The PDK used here is ASAP7 with modified .lib files: the timing, capacitance and power values were changed, while the .lef, .gds and wire RC files are unchanged. All results below are for the modified .lib, and differ from what the original PDK gives.

[src/rtl/fetch_ifid_stage_pkg.sv]
// fetch_ifid_stage_pkg: shared widths, fetch FSM states and the halt opcode for the fetch stage.
package fetch_ifid_stage_pkg;
    localparam int ADDRESS_LEN     = 9;
    localparam int INSTRUCTION_LEN = 16;
    localparam int WORD_LEN        = 16;
    localparam logic [3:0] OPCODE_HALT = 4'hF;
    typedef enum logic {RUN = 1'b0, HALT = 1'b1} fetch_state_t;
endpackage

[src/rtl/fetch_ifid_stage_load_use_detect.sv]
// load_use_detect: flags a load in EX whose destination is read by the instruction in ID.
module load_use_detect (
    input  logic       pr1_valid_i,
    input  logic       pr2_mem_read_i,
    input  logic [2:0] pr2_dst_i,
    input  logic [2:0] id_src1_i,
    input  logic [2:0] id_src2_i,
    input  logic       id_src2_used_i,
    output logic       load_use_o
);
    always_comb begin
        load_use_o = pr1_valid_i & pr2_mem_read_i &
                     ((pr2_dst_i == id_src1_i) | (id_src2_used_i & (pr2_dst_i == id_src2_i)));
    end
endmodule

[src/rtl/fetch_ifid_stage.sv]
// fetch_ifid_stage: PC, instruction fetch and IF/ID register with load-use stall, redirect and halt.
module fetch_ifid_stage
    import fetch_ifid_stage_pkg::*;
#(
    parameter logic [ADDRESS_LEN-1:0] RESET_PC    = '0,
    parameter logic [3:0]             HALT_OPCODE = OPCODE_HALT
) (
    input  logic                       clk,
    input  logic                       rst,
    output logic [ADDRESS_LEN-1:0]     imem_addr,
    input  logic [INSTRUCTION_LEN-1:0] imem_rdata,
    input  logic                       br_taken,
    input  logic [ADDRESS_LEN-1:0]     br_target,
    input  logic [2:0]                 id_src1,
    input  logic [2:0]                 id_src2,
    input  logic                       id_src2_used,
    input  logic                       PR2_MEM_read,
    input  logic [2:0]                 PR2_dst,
    output logic [INSTRUCTION_LEN-1:0] PR1_instruction,
    output logic [ADDRESS_LEN-1:0]     PR1_PC_plus_one,
    output logic                       PR1_valid,
    output logic                       flush_id_ex,
    output logic                       halted
);
    logic [ADDRESS_LEN-1:0]     pc_q, pc_d, ppo_q, ppo_d, pc_inc;
    logic [INSTRUCTION_LEN-1:0] ir_q, ir_d;
    logic                       valid_q, valid_d, load_use;
    fetch_state_t               state_q, state_d;

    load_use_detect u_lud (
        .pr1_valid_i    (valid_q),
        .pr2_mem_read_i (PR2_MEM_read),
        .pr2_dst_i      (PR2_dst),
        .id_src1_i      (id_src1),
        .id_src2_i      (id_src2),
        .id_src2_used_i (id_src2_used),
        .load_use_o     (load_use)
    );

    assign imem_addr       = pc_q;
    assign pc_inc          = pc_q + 1'b1;
    assign PR1_instruction = ir_q;
    assign PR1_PC_plus_one = ppo_q;
    assign PR1_valid       = valid_q;
    assign halted          = (state_q == HALT);
    assign flush_id_ex     = load_use & ~rst;

    // Stall beats redirect: the branch operands may depend on the stalled load.
    always_comb begin
        pc_d    = pc_q;
        ir_d    = ir_q;
        ppo_d   = ppo_q;
        valid_d = valid_q;
        state_d = state_q;
        if (load_use) begin
            pc_d = pc_q;
        end else if (br_taken) begin
            pc_d    = br_target;
            ir_d    = '0;
            valid_d = 1'b0;
            state_d = RUN;
        end else if (state_q == HALT) begin
            ir_d    = '0;
            valid_d = 1'b0;
        end else begin
            pc_d    = pc_inc;
            ir_d    = imem_rdata;
            ppo_d   = pc_inc;
            valid_d = 1'b1;
            state_d = (imem_rdata[INSTRUCTION_LEN-1 -: 4] == HALT_OPCODE) ? HALT : RUN;
        end
    end

    always_ff @(posedge clk) begin
        if (rst) begin
            pc_q    <= RESET_PC;
            ir_q    <= '0;
            ppo_q   <= '0;
            valid_q <= 1'b0;
            state_q <= RUN;
        end else begin
            pc_q    <= pc_d;
            ir_q    <= ir_d;
            ppo_q   <= ppo_d;
            valid_q <= valid_d;
            state_q <= state_d;
        end
    end
endmodule

[config.mk]
export PLATFORM = asap7
export DESIGN_NAME = fetch_ifid_stage
export DESIGN_NICKNAME = d
export VERILOG_FILES = /design/src/rtl/fetch_ifid_stage_pkg.sv /design/src/rtl/fetch_ifid_stage_load_use_detect.sv /design/src/rtl/fetch_ifid_stage.sv
export SDC_FILE = /design/constraint.sdc
export NUM_CORES = 1
export LEC_CHECK = 0
export ABC_AREA = 1
export BUFFER_PORTS_ARGS = -buffer_cell BUFx2_ASAP7_75t_R
export CAP_MARGIN = 25
export CORE_MARGIN = 1.2
export CORE_UTILIZATION = 50
export CORNER = TC
export DETAILED_ROUTE_END_ITERATION = 16
export PLACE_DENSITY = 0.85
export REMOVE_ABC_BUFFERS = 1
export SYNTH_ARGS = -nofsm -noshare
export SYNTH_HDL_FRONTEND = slang
export SYNTH_SLANG_ARGS = --single-unit
export TC_NLDM_LIB_FILES = /design/modified/asap7sc7p5t_AO_RVT_TT_nldm_211120.lib /design/modified/asap7sc7p5t_INVBUF_RVT_TT_nldm_220122.lib /design/modified/asap7sc7p5t_OA_RVT_TT_nldm_211120.lib /design/modified/asap7sc7p5t_SIMPLE_RVT_TT_nldm_211120.lib /design/modified/asap7sc7p5t_SEQ_RVT_TT_nldm_220123.lib
[constraint.sdc]
# times in ps, capacitances in fF
create_clock -name clk -period 950 [get_ports clk]
set_clock_uncertainty 10 [all_clocks]
set_input_delay 190 -clock clk [delete_from_list [all_inputs] [get_ports clk]]
set_output_delay 190 -clock clk [all_outputs]
set_load 0.5 [all_outputs]
[asap7_excerpts/config.mk]
# From asap7/config.mk (excerpt)
# A value set with ?= is a default, which the design's own settings replace.
export DONT_USE_CELLS          = *x1p*_ASAP7* *xp*_ASAP7*
export DONT_USE_CELLS          += SDF* ICG*
export IO_PLACER_H             ?= M4
export IO_PLACER_V             ?= M5
export PLACE_DENSITY ?= 0.60
export MIN_ROUTING_LAYER       ?= M2
export MIN_CLK_ROUTING_LAYER   ?= M4
export MAX_ROUTING_LAYER       ?= M7
[asap7_excerpts/tech.lef]
# From asap7/lef/asap7_tech_1x_201209.lef (excerpt)
LAYER M1
  TYPE ROUTING ;
  DIRECTION VERTICAL ;
  PITCH 0.036 ;
  WIDTH 0.018 ;
END M1
LAYER M2
  TYPE ROUTING ;
  DIRECTION HORIZONTAL ;
  WIDTH 0.018 ;
  PITCH 0.045 0.036 ;
END M2
LAYER M3
  TYPE ROUTING ;
  DIRECTION VERTICAL ;
  PITCH 0.036 ;
  WIDTH 0.018 ;
END M3
LAYER M4
  TYPE ROUTING ;
  DIRECTION HORIZONTAL ;
  PITCH 0.048 ;
  WIDTH 0.024 ;
END M4
LAYER M5
  TYPE ROUTING ;
  DIRECTION VERTICAL ;
  PITCH 0.048 ;
  WIDTH 0.024 ;
END M5
LAYER M6
  TYPE ROUTING ;
  DIRECTION HORIZONTAL ;
  PITCH 0.064 ;
  WIDTH 0.032 ;
END M6
LAYER M7
  TYPE ROUTING ;
  DIRECTION VERTICAL ;
  PITCH 0.064 ;
  WIDTH 0.032 ;
  TYPE ROUTING ;
  DIRECTION VERTICAL ;
END M7
# From asap7/lef/asap7sc7p5t_28_R_1x_220121a.lef (excerpt)
SITE asap7sc7p5t
  CLASS CORE ;
  SIZE 0.054 BY 0.270 ;
END asap7sc7p5t
[asap7_excerpts/setRC.tcl]
# From asap7/setRC.tcl (excerpt)
# Resistance in kohm and capacitance in fF, per um of wire. Final timing uses extracted values instead.
set_layer_rc -layer M2 -resistance 4.62311E-02 -capacitance 1.84542E-01
set_layer_rc -layer M3 -resistance 3.63251E-02 -capacitance 1.53955E-01
set_layer_rc -layer M4 -resistance 2.03083E-02 -capacitance 1.89434E-01
set_layer_rc -layer M5 -resistance 1.93005E-02 -capacitance 1.71593E-01
set_layer_rc -layer M6 -resistance 1.18619E-02 -capacitance 1.76146E-01
set_layer_rc -layer M7 -resistance 1.25311E-02 -capacitance 1.47030E-01
set_wire_rc -signal -resistance 3.23151E-02 -capacitance 1.73323E-01
set_wire_rc -clock -resistance 5.13971E-02 -capacitance 1.44549E-01
[asap7_excerpts/modified/cells.lib]
/* modified .lib (not the original values) */
/* Excerpt of the modified library that the flow read. It holds, for a selection of cell families,
   the type with the most total area after synthesis (run 1). It also covers part of the worst setup
   path after synthesis (run 1). Some of that path's arcs have their delay table, with only the
   index points near the path's slews and loads. Of an arc's conditions, only those that set its
   delay on the path are kept. The other tables are samples, cut to their first index points. All
   files have the units and conditions of the first. Everything else is left out. */
/* /design/modified/asap7sc7p5t_AO_RVT_TT_nldm_211120.lib (modified) */
library (asap7sc7p5t_AO_RVT_TT_nldm_211120) {
  delay_model : table_lookup;
  capacitive_load_unit (1,ff);
  leakage_power_unit : "1pW";
  time_unit : "1ps";
  voltage_unit : "1V";
  input_threshold_pct_fall : 50;
  input_threshold_pct_rise : 50;
  nom_voltage : 0.7;
  output_threshold_pct_fall : 50;
  output_threshold_pct_rise : 50;
  slew_lower_threshold_pct_fall : 10;
  slew_lower_threshold_pct_rise : 10;
  slew_upper_threshold_pct_fall : 90;
  slew_upper_threshold_pct_rise : 90;
  lu_table_template (delay_template_7x7_x1) {
    variable_1 : input_net_transition;
    variable_2 : total_output_net_capacitance;
  }
  cell (AOI21x1_ASAP7_75t_R) {
    area : 0.11664;
    leakage_power () {
      value : 100.298;
    }
    pin (Y) {
      direction : output;
      function : "(!A1 * !B) + (!A2 * !B)";
      max_capacitance : 23.04;
      timing () {
        related_pin : "A1";
        timing_sense : negative_unate;
        timing_type : combinational;
        cell_rise (delay_template_7x7_x1) {
          index_1 ("5, 10");
          index_2 ("0.36, 0.72");
          values ( \
            "8.22399, 9.76198", \
            "9.4793, 11.0027" \
          );
        }
      }
    }
    pin (A1) {
      direction : input;
      capacitance : 1.64653;
    }
    pin (A2) {
      direction : input;
      capacitance : 1.42567;
    }
    pin (B) {
      direction : input;
      capacitance : 1.67887;
    }
  }
}
/* /design/modified/asap7sc7p5t_INVBUF_RVT_TT_nldm_220122.lib (modified) */
library (asap7sc7p5t_INVBUF_RVT_TT_nldm_211120) {
  lu_table_template (delay_template_7x7_x1) {
    variable_1 : input_net_transition;
    variable_2 : total_output_net_capacitance;
  }
  cell (BUFx2_ASAP7_75t_R) {
    area : 0.0729;
    leakage_power () {
      value : 80.4913;
    }
    pin (Y) {
      direction : output;
      function : "A";
      max_capacitance : 92.16;
    }
    pin (A) {
      direction : input;
      capacitance : 0.539622;
    }
  }
  cell (BUFx3_ASAP7_75t_R) {
    area : 0.08748;
    pin (Y) {
      direction : output;
      function : "A";
      max_capacitance : 92.16;
      timing () {
        related_pin : "A";
        timing_sense : positive_unate;
        timing_type : combinational;
        cell_fall (delay_template_7x7_x1) {
          index_1 ("40, 80");
          index_2 ("2.88, 5.76, 11.52, 23.04");
          values ( \
            "30.8632, 34.7621, 41.5265, 54.2182", \
            "39.7007, 43.827, 50.8228, 63.6391" \
          );
        }
      }
    }
    pin (A) {
      direction : input;
      capacitance : 0.635886;
    }
  }
  cell (INVx1_ASAP7_75t_R) {
    area : 0.04374;
    leakage_power () {
      value : 21.4867;
    }
    pin (Y) {
      direction : output;
      function : "!A";
      max_capacitance : 46.08;
      timing () {
        related_pin : "A";
        timing_sense : negative_unate;
        timing_type : combinational;
        cell_rise (delay_template_7x7_x1) {
          index_1 ("5, 10");
          index_2 ("0.72, 1.44, 2.88");
          values ( \
            "10.0154, 14.2698, 22.5845", \
            "12.6141, 16.8431, 25.1037" \
          );
        }
      }
    }
    pin (A) {
      direction : input;
      capacitance : 0.77491;
    }
  }
}
/* /design/modified/asap7sc7p5t_OA_RVT_TT_nldm_211120.lib (modified) */
library (asap7sc7p5t_OA_RVT_TT_nldm_211120) {
  lu_table_template (delay_template_7x7_x1) {
    variable_1 : input_net_transition;
    variable_2 : total_output_net_capacitance;
  }
  power_lut_template (power_template_7x7_x1) {
    variable_1 : input_transition_time;
    variable_2 : total_output_net_capacitance;
  }
  cell (OAI21x1_ASAP7_75t_R) {
    area : 0.11664;
    leakage_power () {
      value : 56.034;
    }
    pin (Y) {
      direction : output;
      function : "(!A1 * !A2) + (!B)";
      max_capacitance : 46.08;
      timing () {
        related_pin : "A2";
        timing_sense : negative_unate;
        timing_type : combinational;
        cell_rise (delay_template_7x7_x1) {
          index_1 ("10, 20, 40");
          index_2 ("2.88, 5.76, 11.52");
          values ( \
            "20.7887, 32.3085, 55.2656", \
            "23.5418, 35.0717, 57.9937", \
            "28.7455, 40.5766, 63.6884" \
          );
        }
      }
      internal_power () {
        related_pin : "B";
        when : "(!A1 * A2)";
        rise_power (power_template_7x7_x1) {
          index_1 ("5, 10, 20");
          index_2 ("0.72, 1.44");
          values ( \
            "0.275413, 0.278371", \
            "0.267391, 0.272748", \
            "0.263904, 0.26547" \
          );
        }
      }
    }
    pin (A1) {
      direction : input;
      capacitance : 1.47949;
    }
    pin (A2) {
      direction : input;
      capacitance : 1.26682;
    }
    pin (B) {
      direction : input;
      capacitance : 1.66342;
    }
  }
}
/* /design/modified/asap7sc7p5t_SIMPLE_RVT_TT_nldm_211120.lib (modified) */
library (asap7sc7p5t_SIMPLE_RVT_TT_nldm_211120) {
  lu_table_template (delay_template_7x7_x1) {
    variable_1 : input_net_transition;
    variable_2 : total_output_net_capacitance;
  }
  power_lut_template (power_template_7x7_x1) {
    variable_1 : input_transition_time;
    variable_2 : total_output_net_capacitance;
  }
  cell (AND2x2_ASAP7_75t_R) {
    area : 0.08748;
    leakage_power () {
      value : 85.378;
    }
    pin (Y) {
      direction : output;
      function : "(A * B)";
      max_capacitance : 92.16;
      timing () {
        related_pin : "A";
        timing_sense : positive_unate;
        timing_type : combinational;
        cell_rise (delay_template_7x7_x1) {
          index_1 ("5, 10, 20");
          index_2 ("1.44, 2.88");
          values ( \
            "26.2929, 31.1413", \
            "27.9319, 32.7657", \
            "31.0556, 35.881" \
          );
        }
      }
    }
    pin (A) {
      direction : input;
      capacitance : 0.526825;
    }
    pin (B) {
      direction : input;
      capacitance : 0.573691;
    }
  }
  cell (NAND2x1_ASAP7_75t_R) {
    area : 0.08748;
    leakage_power () {
      value : 34.6695;
    }
    pin (Y) {
      direction : output;
      function : "(!A) + (!B)";
      max_capacitance : 46.08;
      timing () {
        related_pin : "A";
        timing_sense : negative_unate;
        timing_type : combinational;
        cell_rise (delay_template_7x7_x1) {
          index_1 ("10, 20");
          index_2 ("0.72, 1.44, 2.88");
          values ( \
            "11.0042, 13.7901, 19.0337", \
            "14.3331, 17.0666, 22.3752" \
          );
        }
      }
    }
    pin (A) {
      direction : input;
      capacitance : 1.19812;
    }
    pin (B) {
      direction : input;
      capacitance : 1.1983;
    }
  }
  cell (NOR2x1_ASAP7_75t_R) {
    area : 0.08748;
    leakage_power () {
      value : 66.4709;
    }
    pin (Y) {
      direction : output;
      function : "(!A * !B)";
      max_capacitance : 46.08;
      timing () {
        related_pin : "B";
        timing_sense : negative_unate;
        timing_type : combinational;
        cell_fall (delay_template_7x7_x1) {
          index_1 ("10, 20");
          index_2 ("0.72, 1.44");
          values ( \
            "8.60785, 10.9646", \
            "11.098, 14.0924" \
          );
        }
      }
      internal_power () {
        related_pin : "B";
        rise_power (power_template_7x7_x1) {
          index_1 ("5, 10");
          index_2 ("0.72, 1.44, 2.88");
          values ( \
            "0.241766, 0.246504, 0.249909", \
            "0.234101, 0.241392, 0.243414" \
          );
        }
      }
    }
    pin (A) {
      direction : input;
      capacitance : 1.02139;
    }
    pin (B) {
      direction : input;
      capacitance : 1.03752;
    }
  }
  cell (NOR2x2_ASAP7_75t_R) {
    area : 0.1458;
    pin (Y) {
      direction : output;
      function : "(!A * !B)";
      max_capacitance : 92.16;
      timing () {
        related_pin : "B";
        timing_sense : negative_unate;
        timing_type : combinational;
        cell_fall (delay_template_7x7_x1) {
          index_1 ("40, 80, 160");
          index_2 ("5.76, 11.52");
          values ( \
            "25.0257, 34.7771", \
            "33.5196, 46.4429", \
            "45.1192, 62.8858" \
          );
        }
      }
    }
    pin (A) {
      direction : input;
      capacitance : 1.96941;
    }
    pin (B) {
      direction : input;
      capacitance : 2.09185;
    }
  }
  cell (OR4x1_ASAP7_75t_R) {
    area : 0.10206;
    leakage_power () {
      value : 50.6313;
    }
    pin (Y) {
      direction : output;
      function : "(A) + (B) + (C) + (D)";
      max_capacitance : 46.08;
      timing () {
        related_pin : "A";
        timing_sense : positive_unate;
        timing_type : combinational;
        cell_rise (delay_template_7x7_x1) {
          index_1 ("5, 10");
          index_2 ("0.72, 1.44");
          values ( \
            "17.9503, 22.0277", \
            "20.2046, 24.2627" \
          );
        }
      }
    }
    pin (A) {
      direction : input;
      capacitance : 0.697525;
    }
    pin (B) {
      direction : input;
      capacitance : 0.64567;
    }
    pin (C) {
      direction : input;
      capacitance : 0.640899;
    }
    pin (D) {
      direction : input;
      capacitance : 0.663661;
    }
  }
  cell (XNOR2x2_ASAP7_75t_R) {
    area : 0.16038;
    pin (Y) {
      direction : output;
      function : "(A * B) + (!A * !B)";
      max_capacitance : 92.16;
      timing () {
        related_pin : "B";
        timing_sense : negative_unate;
        timing_type : combinational;
        when : "!A";
        cell_fall (delay_template_7x7_x1) {
          index_1 ("5, 10");
          index_2 ("1.44, 2.88");
          values ( \
            "36.8599, 40.8065", \
            "38.4621, 42.3723" \
          );
        }
      }
    }
    pin (A) {
      direction : input;
      capacitance : 1.15746;
    }
    pin (B) {
      direction : input;
      capacitance : 1.11901;
    }
  }
  cell (XOR2x2_ASAP7_75t_R) {
    area : 0.16038;
    leakage_power () {
      value : 124.433;
    }
    pin (Y) {
      direction : output;
      function : "(A * !B) + (!A * B)";
      max_capacitance : 92.16;
    }
    pin (A) {
      direction : input;
      capacitance : 1.0958;
    }
    pin (B) {
      direction : input;
      capacitance : 1.15672;
    }
  }
}
/* /design/modified/asap7sc7p5t_SEQ_RVT_TT_nldm_220123.lib (modified) */
library (asap7sc7p5t_SEQ_RVT_TT_nldm_220123) {
  lu_table_template (delay_template_7x7) {
    variable_1 : input_net_transition;
    variable_2 : total_output_net_capacitance;
  }
  power_lut_template (passive_power_template_7x1) {
    variable_1 : input_transition_time;
  }
  cell (DFFHQNx1_ASAP7_75t_R) {
    area : 0.2916;
    leakage_power () {
      value : 147.032;
    }
    pin (QN) {
      direction : output;
      function : "IQN";
      max_capacitance : 46.08;
      timing () {
        related_pin : "CLK";
        timing_sense : non_unate;
        timing_type : rising_edge;
        cell_rise (delay_template_7x7) {
          index_1 ("5, 10, 20");
          index_2 ("0.72, 1.44");
          values ( \
            "46.4167, 51.2409", \
            "48.1252, 52.9548", \
            "51.3509, 56.1819" \
          );
        }
      }
    }
    pin (CLK) {
      direction : input;
      capacitance : 0.460494;
      internal_power () {
        when : "(!D * !QN)";
        fall_power (passive_power_template_7x1) {
          index_1 ("5, 10, 20");
          values ( \
            "0.573837, 0.570405, 0.564506" \
          );
        }
      }
    }
    pin (D) {
      direction : input;
      capacitance : 0.542057;
    }
    ff (IQN,IQNN) {
      clocked_on : "CLK";
      next_state : "!D";
    }
  }
}
# results with the modified .lib
Word-level counts from Yosys, hierarchy flattened. Cells that the tools add are included.

Mux-type cells: 9. Bitwise gates (word level): 9. $add $sub $neg: 1. Reduce and logical (&&, ||, !) cells: 2. Equal/unequal tests: 4.

Operators with widths (number): 16-bit 2-to-1 mux (2); 9-bit 2-to-1 mux (2); 9-bit by 1-bit adder with 9-bit output (second input constant) (1); 3-bit == test (2); 1-bit 2-to-1 mux (5); 1-bit bitwise AND (4); 4-bit == test (second input constant) (1); 1-bit inverter (4); 3-bit AND reduction (1); 2-bit inequality test (second input constant) (1); 2-bit AND reduction (1); 1-bit OR (1).

Input port bits: 39. Output and inout bits: 37. Bits in registers: 36. Logic and storage cells: 30.

Longest topological paths before layout. Gate-level depths: netlist (run 1).

Word-level depth: 6. Gate-level depth with buffers: 8. Depth with buffers taken out: 8.

Modules after synthesis. Synthesis (run 1) repeated with hierarchy kept, for this count alone.

Cells, all modules: 234. Area total of the unflattened synthesis: 28.868 um^2.

Modules (own cells, without submodules): fetch_ifid_stage (sequential area each 10.498 um^2, cells an instance 221, times used 1, area each 27.221 um^2); load_use_detect (sequential area each 0.000 um^2, cells an instance 13, times used 1, area each 1.648 um^2).

Least setup slack after synthesis (run 1). Ideal clock, no wire load.

Path kind: input to output. Start: input id_src2[1]. End: output flush_id_ex. Required time: 750.0 ps. Data arrival time: 375.4 ps. Path buffers: 1. Slack: 374.6 ps. Stages: 6. Cell sequence: XNOR2x2 NAND2x1 NOR2x1 OAI21x1 NOR2x2 BUFx3.

Word-level cells in the longest chain between the ends: 5.

Ends and longest elaborated chain: from (decl) (line fetch_ifid_stage.sv:15) `input logic [2:0] id_src2,`; 3-bit == test (line fetch_ifid_stage_load_use_detect.sv:13) `((pr2_dst_i == id_src1_i) | (id_src2_used_i & (pr2_dst_i == id_src2_i)));`; 1-bit bitwise AND (line fetch_ifid_stage_load_use_detect.sv:13); 1-bit OR (line fetch_ifid_stage_load_use_detect.sv:13); 1-bit bitwise AND (line fetch_ifid_stage_load_use_detect.sv:12) `load_use_o = pr1_valid_i & pr2_mem_read_i &`; 1-bit bitwise AND (line fetch_ifid_stage.sv:46) `assign flush_id_ex = load_use & ~rst;`; to (decl) (line fetch_ifid_stage.sv:22) `output logic flush_id_ex,`.

Every way passes these cells.

Final worst setup path (run 1).
Start: input PR2_dst[1]. End: output flush_id_ex.

Word-level cells in the longest chain between the ends: 5. Elaborated cells between the ends (all ways): 6. Those cells by class: 2 x eq/ne; 4 x bitwise.

Ends and longest elaborated chain: from (decl) (line fetch_ifid_stage.sv:18) `input logic [2:0] PR2_dst,`; 3-bit == test (line fetch_ifid_stage_load_use_detect.sv:13); 1-bit bitwise AND (line fetch_ifid_stage_load_use_detect.sv:13); 1-bit OR * (line fetch_ifid_stage_load_use_detect.sv:13); 1-bit bitwise AND * (line fetch_ifid_stage_load_use_detect.sv:12); 1-bit bitwise AND * (line fetch_ifid_stage.sv:46).

Every way passes the cells marked *; elsewhere a longest branch is shown, timed or not.

Cells and area after synthesis (run 1), for the excerpt's cell types.
Instances and area: DFFHQNx1 (number 36, area of all instances 10.498 um^2); OAI21x1 (number 38, area of all instances 4.432 um^2); NOR2x1 (number 44, area of all instances 3.849 um^2); NAND2x1 (number 33, area of all instances 2.887 um^2); INVx1 (number 61, area of all instances 2.668 um^2); XOR2x2 (number 9, area of all instances 1.443 um^2); XNOR2x2 (number 7, area of all instances 1.123 um^2); AOI21x1 (number 9, area of all instances 1.050 um^2); BUFx2 (number 7, area of all instances 0.510 um^2); AND2x2 (number 3, area of all instances 0.262 um^2); BUFx3 (number 2, area of all instances 0.175 um^2); NOR2x2 (number 1, area of all instances 0.146 um^2); OR4x1 (number 1, area of all instances 0.102 um^2); types not in the excerpt (5) (number 21, area of all instances 2.610 um^2); all cells (number 272, area of all instances 31.755 um^2).

Slew, load and delay along the worst setup path after synthesis (run 1). Ideal clock, no wire load.

Path kind: input to output. Arrival at the input port: 190.0 ps.

Arcs: XNOR2x2 (timing arc B to Y, edges rise to fall, slew at the input 0.0 ps, fanout 1, output load 1.15 fF, arc delay 34.5 ps, arrival at the output 224.5 ps); NAND2x1 (timing arc A to Y, edges fall to rise, slew at the input 12.0 ps, fanout 1, output load 1.04 fF, arc delay 12.9 ps, arrival at the output 237.4 ps); NOR2x1 (timing arc B to Y, edges rise to fall, slew at the input 15.1 ps, fanout 1, output load 1.27 fF, arc delay 11.9 ps, arrival at the output 249.3 ps); OAI21x1 (timing arc A2 to Y, edges fall to rise, slew at the input 14.3 ps, fanout 6, output load 8.15 fF, arc delay 43.0 ps, arrival at the output 292.3 ps); NOR2x2 (timing arc B to Y, edges rise to fall, slew at the input 79.0 ps, fanout 8, output load 9.02 fF, arc delay 40.6 ps, arrival at the output 332.9 ps); BUFx3 (timing arc A to Y, edges fall to fall, slew at the input 45.5 ps, fanout 10, output load 11.28 fF, arc delay 42.5 ps, arrival at the output 375.4 ps).

Data arrival time: 375.4 ps. Required time: 750.0 ps. Slack: 374.6 ps.

# results with the modified .lib
==> flow_summary.toml, run 1 <==
[sta]
slew_headroom_pct = 29.27
finalCritPeriodShare_pct = 76.43
fmax_mhz = 1377
hold_violations = 0
fin_crit_ps = 726.1
rsz0062_at_grt = "false"
tightest_slew_ps = 226.3
setup_viol = 0
tns_ps = 0
layout_setup_ws_ps = 223.9
drv_slew = 0

[power_and_ir_drop]
p_seq_share_pct = 50.4
pwr-share-clk_pct = 22.6
swShare_pct = 34.39
power.density_nw_per_um2 = 2537
p_int_uw = 64.47
leakage_nw = 17.52
power.switching_uw = 33.81
comb_power_share_pct = 27.0
vdd_ir_drop_max_uv = 750.3

[detailed_routing]
vias = 2235
wl_m4_um = 40
drt_iter0_markers = 24
wl_per_cell_um = 1.450
wl_m3_um = 280
wl_um = 583
top_layer_used = "M5"
wl_m2_um = 213
viasPerCell = 5.560
drc = 0
first_pass_iters = 2
ant_nets = 0

[yosys]
yosysUniqueCellTypes = 18
synth-seq-cells = 36
synth.avg_cell_area_um2 = 0.1167
syn_area_um2 = 31.76
synth_top_area_cell = "DFFHQNx1"
synthesis.instances = 272
yosys_warnings = 1
synth_seq_area_share_pct = 33.06
synth_top_area_share_pct = 33.06
synthTopCellsByArea = "DFFHQNx1 (33%), OAI21x1 (14%), NOR2x1 (12%), NAND2x1 (9.1%), INVx1 (8.4%)"

[critical_path]
crit_path_end_kind = "primary output"
worst-setup-path-type = "in -> out"
start_kind = "primary input"
cp.arrival_ps = 526
r2r-start = "PR1_valid$_SDFFE_PP0N_"
worst-r2r-cell-count = 6
r2r_slack_ps = 557
required_ps = 750
timing.rr.end = "PR1_instruction[6]$_SDFFE_PP0N_"
startpoint = "PR2_dst[1]"
cp_max_fo = 17

[clock_network]
cts_tree = "built"
ctsResizeCount = 0
clk_latency_ps = 53
cts-root-buf = "BUFx2"
cts_max_path_buffers = 2
cts_sinks = 36
cts_setup_buffers = 0
clkTransAtPathRegs_ps = 38
cts_hold_buf = 0
htreeDepth = 2
cts_made_buffers = 5

[global_route]
grt.total_usage_pct = 6.698
grt_pass1_wl_um = 937
grt_max_degree = 20
grt-ovfl-total = 0
grt_pass1_vias = 2175

[place]
pre_cts_ws_ps = 221.1
dp.cells = 394
gp_routability_congestion = 0.5579
hpwl_um = 487.7
dpl_cell_area_um2 = 38.17
io_buffers = 75

[floorplanning]
die-area_um2 = 107.5
die_w_um = 10.37
core_um2 = 59.60
initial_core_util_pct = 53.28
die_y_um = 10.37
rows = 28
io_pins = 76

[finish]
design_area_um2 = 38.74
synthToLayoutAreaGrowth_pct = 21.99
drive_gt1_share_pct = 30.92
nets = 384
instances_no_fill = 402
diodes = 0

[min_path]
min_delay_path_depth = 3
whs_endpoint = "PR1_instruction[8]$_SDFFE_PP0N_"
min-delay-path-class = "reg -> reg"
hold_path.startpoint = "PR1_instruction[8]$_SDFFE_PP0N_"

[flow_run]
drv_cap = 0

[outcome]
status = "completed"
## through the flow
step,utilization [%],hold slack (ps),power [mW]
final,65.00,65.26,0.09829
after global placement,64.04,65.12,0.07793
after CTS,65.00,65.79,0.09879
after floorplan,-,62.76,0.06967
after detailed placement,64.04,66.46,0.07829
after global routing,65.00,68.41,0.1016
## cell type report
| cell class | instances | area, um2 |
|---|---|---|
| Tap cell | 56 | 1.633 |
| Timing Repair Buffer | 75 | 5.468 |
| Clock inverter | 3 | 0.2041 |
| Sequential cell | 36 | 10.50 |
| Clock buffer | 5 | 0.3645 |
| Multi-Input combinational cell | 164 | 17.79 |
| Fill cell | 355 | 20.86 |
| Inverter | 63 | 2.785 |
## Yosys cell counts (all sizes together)
library cell,number
OAI21,38
XOR2,9
XNOR2,7
NAND3,5
NOR3,6
AND2,3
AO21,6
OA21,2
OR4,1
NOR2,45
INV,63
NAND2,33
BUF,9
DFFHQN,36
AOI21,9
## layout by cell type (no fill, tap or decap), drive strengths merged
cell type   n
AND2        3
AO21        6
AOI21       9
BUF        80
DFFHQN     36
INV        66
NAND2      33
NAND3       5
NOR2       45
NOR3        6
OA21        2
OAI21      38
OR4         1
XNOR2       7
XOR2        9
## worst max-delay path, stage by stage
cell and delay, ps:
BUFx2 22, XNOR2x2 42, NAND2x1 14, NOR2x1 12, OAI21x1 99, NOR2x2 95, BUFx2 45
## worst max path at each step
stage                  end  slack (ps)  cells after the start
2_1_floorplan  flush_id_ex         317                      5
3_3_place_gp   flush_id_ex         220                      7
3_5_place_dp   flush_id_ex         221                      7
4_1_cts        flush_id_ex         221                      7
5_1_grt        flush_id_ex         212                      7
6_report       flush_id_ex         224                      7
## power by group through the flow
| stage | Sequential (mW) | Clock [mW] | Combinational (mW) |
|---|---|---|---|
| 3_3_place_gp | 0.0514 | 0 | 0.0265 |
| 6_report | 0.0495 | 0.0222 | 0.0265 |
| 4_1_cts | 0.0495 | 0.0224 | 0.0269 |
| 3_5_place_dp | 0.0515 | 0 | 0.0268 |
| 5_1_grt | 0.0496 | 0.0238 | 0.0281 |
| 2_1_floorplan | 0.0513 | 0 | 0.0183 |
## logic make-up after synthesis
logic type | share of synthesized area, %
XOR/XNOR | 8.081
flip-flops | 33.06
buffers and inverters | 10.93
AO/OA/AOI/OAI | 19.56
AND/OR/NAND/NOR | 28.37
## state kept, by name, indices dropped and copies added (netlist names)
name / flops
PR1_valid: 1
imem_addr: 9
PR1_PC_plus_one: 9
PR1_instruction: 16
halted: 1
## layer usage
metal | vias up | global-route usage (%)
M7 | - | 0
M6 | 0 | 0
M5 | 0 | 3.792
M4 | 52 | 2.440
M3 | 110 | 13.29
M2 | 1116 | 13.19
M1 | 957 | -
Power figures use the tool's default switching activity.
==> inputs of run 2 (changes only) <==
--- a/config.mk
+++ b/config.mk
@@ -9,10 +9,10 @@
 export BUFFER_PORTS_ARGS = -buffer_cell BUFx2_ASAP7_75t_R
 export CAP_MARGIN = 25
 export CORE_MARGIN = 1.2
-export CORE_UTILIZATION = 50
+export CORE_UTILIZATION = 48
 export CORNER = TC
 export DETAILED_ROUTE_END_ITERATION = 16
-export PLACE_DENSITY = 0.85
+export PLACE_DENSITY = 0.86
 export REMOVE_ABC_BUFFERS = 1
 export SYNTH_ARGS = -nofsm -noshare
 export SYNTH_HDL_FRONTEND = slang
==> constraint.sdc (replaced) <==
# times in ps, capacitances in fF
create_clock -name clk -period 620 [get_ports clk]
set_clock_uncertainty 10 [all_clocks]
set_input_delay 124 -clock clk [delete_from_list [all_inputs] [get_ports clk]]
set_output_delay 124 -clock clk [all_outputs]
set_load 0.5 [all_outputs]
# results with the modified .lib
==> flow_summary.toml, run 2 (same netlist as run 1, synthesis figures left out) <==
[global_route]
grt_max_degree = 20
grt.total_usage_pct = 6.944
grt_pass1_wl_um = 990
grt_pass1_vias = 2334
grt-ovfl-total = 0

[sta]
finalCritPeriodShare_pct = 65.89
hold_violations = 0
tightest_slew_ps = 116.7
tns_ps = 0
slew_headroom_pct = 63.55
setup_viol = 0
fin_crit_ps = 408.5
rsz0062_at_grt = "false"
layout_setup_ws_ps = 211.5
fmax_mhz = 2448
drv_slew = 0

[min_path]
min_delay_path_depth = 2
min-delay-path-class = "reg -> reg"

[outcome]
status = "completed"

[clock_network]
cts_max_path_buffers = 2
cts_tree = "built"
cts_sinks = 36
ctsResizeCount = 0
clkTransAtPathRegs_ps = 33
cts_setup_buffers = 0
cts-root-buf = "BUFx2"
htreeDepth = 2
clk_latency_ps = 53
cts_made_buffers = 5
cts_hold_buf = 0

[floorplanning]
rows = 29
core_um2 = 63.00
die-area_um2 = 110.9
initial_core_util_pct = 50.40
die_w_um = 10.53
io_pins = 76
die_y_um = 10.53

[critical_path]
crit_path_end_kind = "primary output"
start_kind = "primary input"
cp_max_fo = 4
worst-setup-path-type = "in -> out"
required_ps = 486
worst-r2r-cell-count = 8
cp.arrival_ps = 275

[detailed_routing]
vias = 2263
first_pass_iters = 2
ant_nets = 0
drt_iter0_markers = 33
wl_per_cell_um = 1.501
viasPerCell = 5.533
drc = 0
wl_um = 614

[finish]
drive_gt1_share_pct = 31.91
largest_register_ff_count = 16
final_common_cell = "BUFx2"
nets = 389
synthToLayoutAreaGrowth_pct = 23.83
design_area_um2 = 39.32
diodes = 0
final_cell_mix = "BUFx2 (80), INVx1 (61), NOR2x1 (44), OAI21x1 (38), DFFHQNx1 (36)"

[place]
gp_routability_congestion = 0.5101
hpwl_um = 511.5
dpl_cell_area_um2 = 38.67
io_buffers = 75
pre_cts_ws_ps = 208.0

[power_and_ir_drop]
power.density_nw_per_um2 = 3908
leakage_nw = 18.05
vdd_ir_drop_max_uv = 1045

[flow_run]
drv_cap = 0
## run 2: cell types whose count changed in the layout (fill, tap and decap cells not counted)
| cell | delta |
|---|---|
| BUFx3 | +5 |
| BUFx8 | +1 |
| INVx4 | -1 |
## run 2: critical path: stages
cell and delay [ps]:
BUFx2 23, XNOR2x2 44, NAND2x1 12, NOR2x1 12, OAI21x1 22, NOR2x2 14, BUFx2 22
## run 2: cell type report
type / instances / area, um2
Clock buffer: 6 / 0.5395
Tap cell: 58 / 1.691
Multi-Input combinational cell: 164 / 17.79
Timing Repair Buffer: 80 / 5.905
Inverter: 63 / 2.785
Sequential cell: 36 / 10.50
Clock inverter: 2 / 0.1166
Fill cell: 356 / 23.68
## run 2: power by group
part	leakage [nW]	switching (mW)	internal, mW
Combinational	12.5	0.0247	0.0164
Clock	0.385	0.0229	0.0136
Sequential	5.18	0.00280	0.0732
Total	18.1	0.0505	0.103
## run 2: path summary, 6_finish.rpt
check / slack [ps] / to / start
hold reg to reg: 65 / halted$_SDFFE_PP0N_ / halted$_SDFFE_PP0N_
setup / recovery: 211 / flush_id_ex / PR2_dst[0]
hold / removal: 65 / halted$_SDFFE_PP0N_ / halted$_SDFFE_PP0N_
setup reg to reg: 298 / PR1_PC_plus_one[8]$_SDFFE_PP0P_ / PR1_valid$_SDFFE_PP0N_
## run 2: routing by layer
| metal | vias up | GRT usage [%] | routed length (um) |
|---|---|---|---|
| M1 | 967 | - | - |
| M5 | 0 | 3.221 | 40 |
| M4 | 43 | 2.886 | 48 |
| M3 | 102 | 13.70 | 295 |
| M2 | 1151 | 14.06 | 230 |
| M6 | 0 | 0 | 0 |
| M7 | - | 0 | 0 |
## run 2: per-stage QoR
step                      hold WS [ps]  std cells  power, mW  util, %
after floorplan                  62.76        263     0.1067        -
after global placement           65.23        401     0.1197    61.37
after detailed placement         66.41        401     0.1203    61.37
after CTS                        65.80        409     0.1545    62.42
after global routing             68.64        409     0.1584    62.42
final                            64.97        409     0.1537    62.42
==> inputs of run 3 (changes only) <==
==> constraint.sdc (replaced) <==
# times in ps, capacitances in fF
create_clock -name clk -period 343 [get_ports clk]
set_clock_uncertainty 10 [all_clocks]
set_input_delay 68.6 -clock clk [delete_from_list [all_inputs] [get_ports clk]]
set_output_delay 68.6 -clock clk [all_outputs]
set_load 0.5 [all_outputs]
# results with the modified .lib
==> flow_summary.toml, run 3 (same netlist as run 1, synthesis figures left out) <==
[outcome]
status = "completed"

[critical_path]
worst-setup-path-type = "reg -> out"
crit_path_end_kind = "primary output"
slowest_delay_ps = 60
required_ps = 264
critPathSlowestCell = "DFFHQNx1"
cp_max_fo = 2
cp.arrival_ps = 233
path_cells = "INVx2 -> NAND2x1 -> INVx1 -> OAI21x1 -> NOR2x2 -> BUFx2"
start_kind = "flip-flop"

[detailed_routing]
drt_iter0_markers = 30
wl_per_cell_um = 1.462
wl_um = 604
viasPerCell = 5.484
drc = 0
vias = 2265
first_pass_iters = 2
ant_nets = 0

[sta]
layout_setup_ws_ps = 30.92
hold_violations = 0
finalCritPeriodShare_pct = 90.99
fin_crit_ps = 312.1
rsz0062_at_grt = "false"
fmax_mhz = 3204
tightest_slew_ps = 94.04
slew_headroom_pct = 70.61
setup_viol = 0
drv_slew = 0

[clock_network]
cts_sinks = 36
cts_hold_buf = 0
clk_latency_ps = 53
cts_made_buffers = 5
clkTransAtPathRegs_ps = 37
htreeDepth = 2
cts_setup_buffers = 0
cts_tree = "built"
cts-root-buf = "BUFx2"
cts_max_path_buffers = 2
ctsResizeCount = 0

[global_route]
grt_max_degree = 18
grt.total_usage_pct = 6.938
grt_pass1_vias = 2309
grt_pass1_wl_um = 986
grt-ovfl-total = 0

[place]
pre_cts_ws_ps = 16.46
dp.cells = 405
gp_routability_congestion = 0.5056
io_buffers = 75
hpwl_um = 513.7

[finish]
instances_no_fill = 413
final_common_cell = "BUFx2"
final_cell_mix = "BUFx2 (80), INVx1 (61), NOR2x1 (44), OAI21x1 (38), DFFHQNx1 (36)"
diodes = 0
drive_gt1_share_pct = 32.68
synthToLayoutAreaGrowth_pct = 25.76
nets = 393
largest_register_ff_count = 16

[floorplanning]
rows = 29
io_pins = 76
die_y_um = 10.53
die-area_um2 = 110.9
core_um2 = 63.00
die_w_um = 10.53
initial_core_util_pct = 50.40

[power_and_ir_drop]
vdd_ir_drop_max_uv = 1685
leakage_nw = 18.71
power.density_nw_per_um2 = 7252

[min_path]
min-delay-path-class = "in -> reg"

[flow_run]
drv_cap = 0
run 3: changes by cell type in the layout (fill, tap and decap cells not counted):
cell and delta:
BUFx3 +2, BUFx6f +2, BUFx16f +1, BUFx8 -1
run 3: layout make-up:
class | instances | area, um2
clock inverters | 2 | 0.1166
inverters | 63 | 2.785
repair buffers | 84 | 6.371
clock buffers | 6 | 0.6853
fillers | 354 | 23.07
multi-input cells | 164 | 17.79
flip-flops and latches | 36 | 10.50
well taps | 58 | 1.691
run 3: per-layer routing:
| metal | vias up | global-route usage [%] | share of wire [%] | wire length, um |
|---|---|---|---|---|
| M1 | 975 | - | - | - |
| M2 | 1139 | 14.72 | 37 | 221 |
| M3 | 106 | 12.95 | 46 | 277 |
| M4 | 45 | 2.813 | 10 | 61 |
| M5 | 0 | 3.524 | 7.1 | 43 |
| M6 | 0 | 0 | 0 | 0 |
| M7 | - | 0 | 0 | 0 |
run 3: path summary, 6_finish.rpt:
kind                               start                              end  slack, ps  cells after the start
hold reg to reg      halted$_SDFFE_PP0N_              halted$_SDFFE_PP0N_         64                      2
setup reg to reg  PR1_valid$_SDFFE_PP0N_        imem_addr[6]$_SDFFE_PP0P_         48                      8
hold / removal             imem_rdata[2]  PR1_instruction[2]$_SDFFE_PP0N_         25                      3
setup / recovery  PR1_valid$_SDFFE_PP0N_                      flush_id_ex         31                      6
run 3: per-stage QoR:
stage          util [%]  TNS, ps  hold WS [ps]  area, um2  power [mW]
2_1_floorplan         -   -963.4         58.35      31.07      0.1929
3_3_place_gp      62.12        0         65.28      39.13      0.2175
3_5_place_dp      62.12        0         65.13      39.13      0.2185
4_1_cts           63.39        0         22.96      39.93      0.2920
5_1_grt           63.39        0         20.30      39.93      0.2999
6_report          63.39        0         24.74      39.93      0.2896
run 3: power by group:
group          switching (mW)  leakage (nW)  internal [mW]
registers             0.00505          5.18          0.132
clock network          0.0433         0.546         0.0338
logic                  0.0447          13.0         0.0305
run 3: worst max-delay path: cells and delay by family, from the launching register on:
family                 cells  cell delay [ps]
flip-flops                 1               60
AO/OA/AOI/OAI              1               25
buffers and inverters      3               64
AND/OR/NAND/NOR            2               31
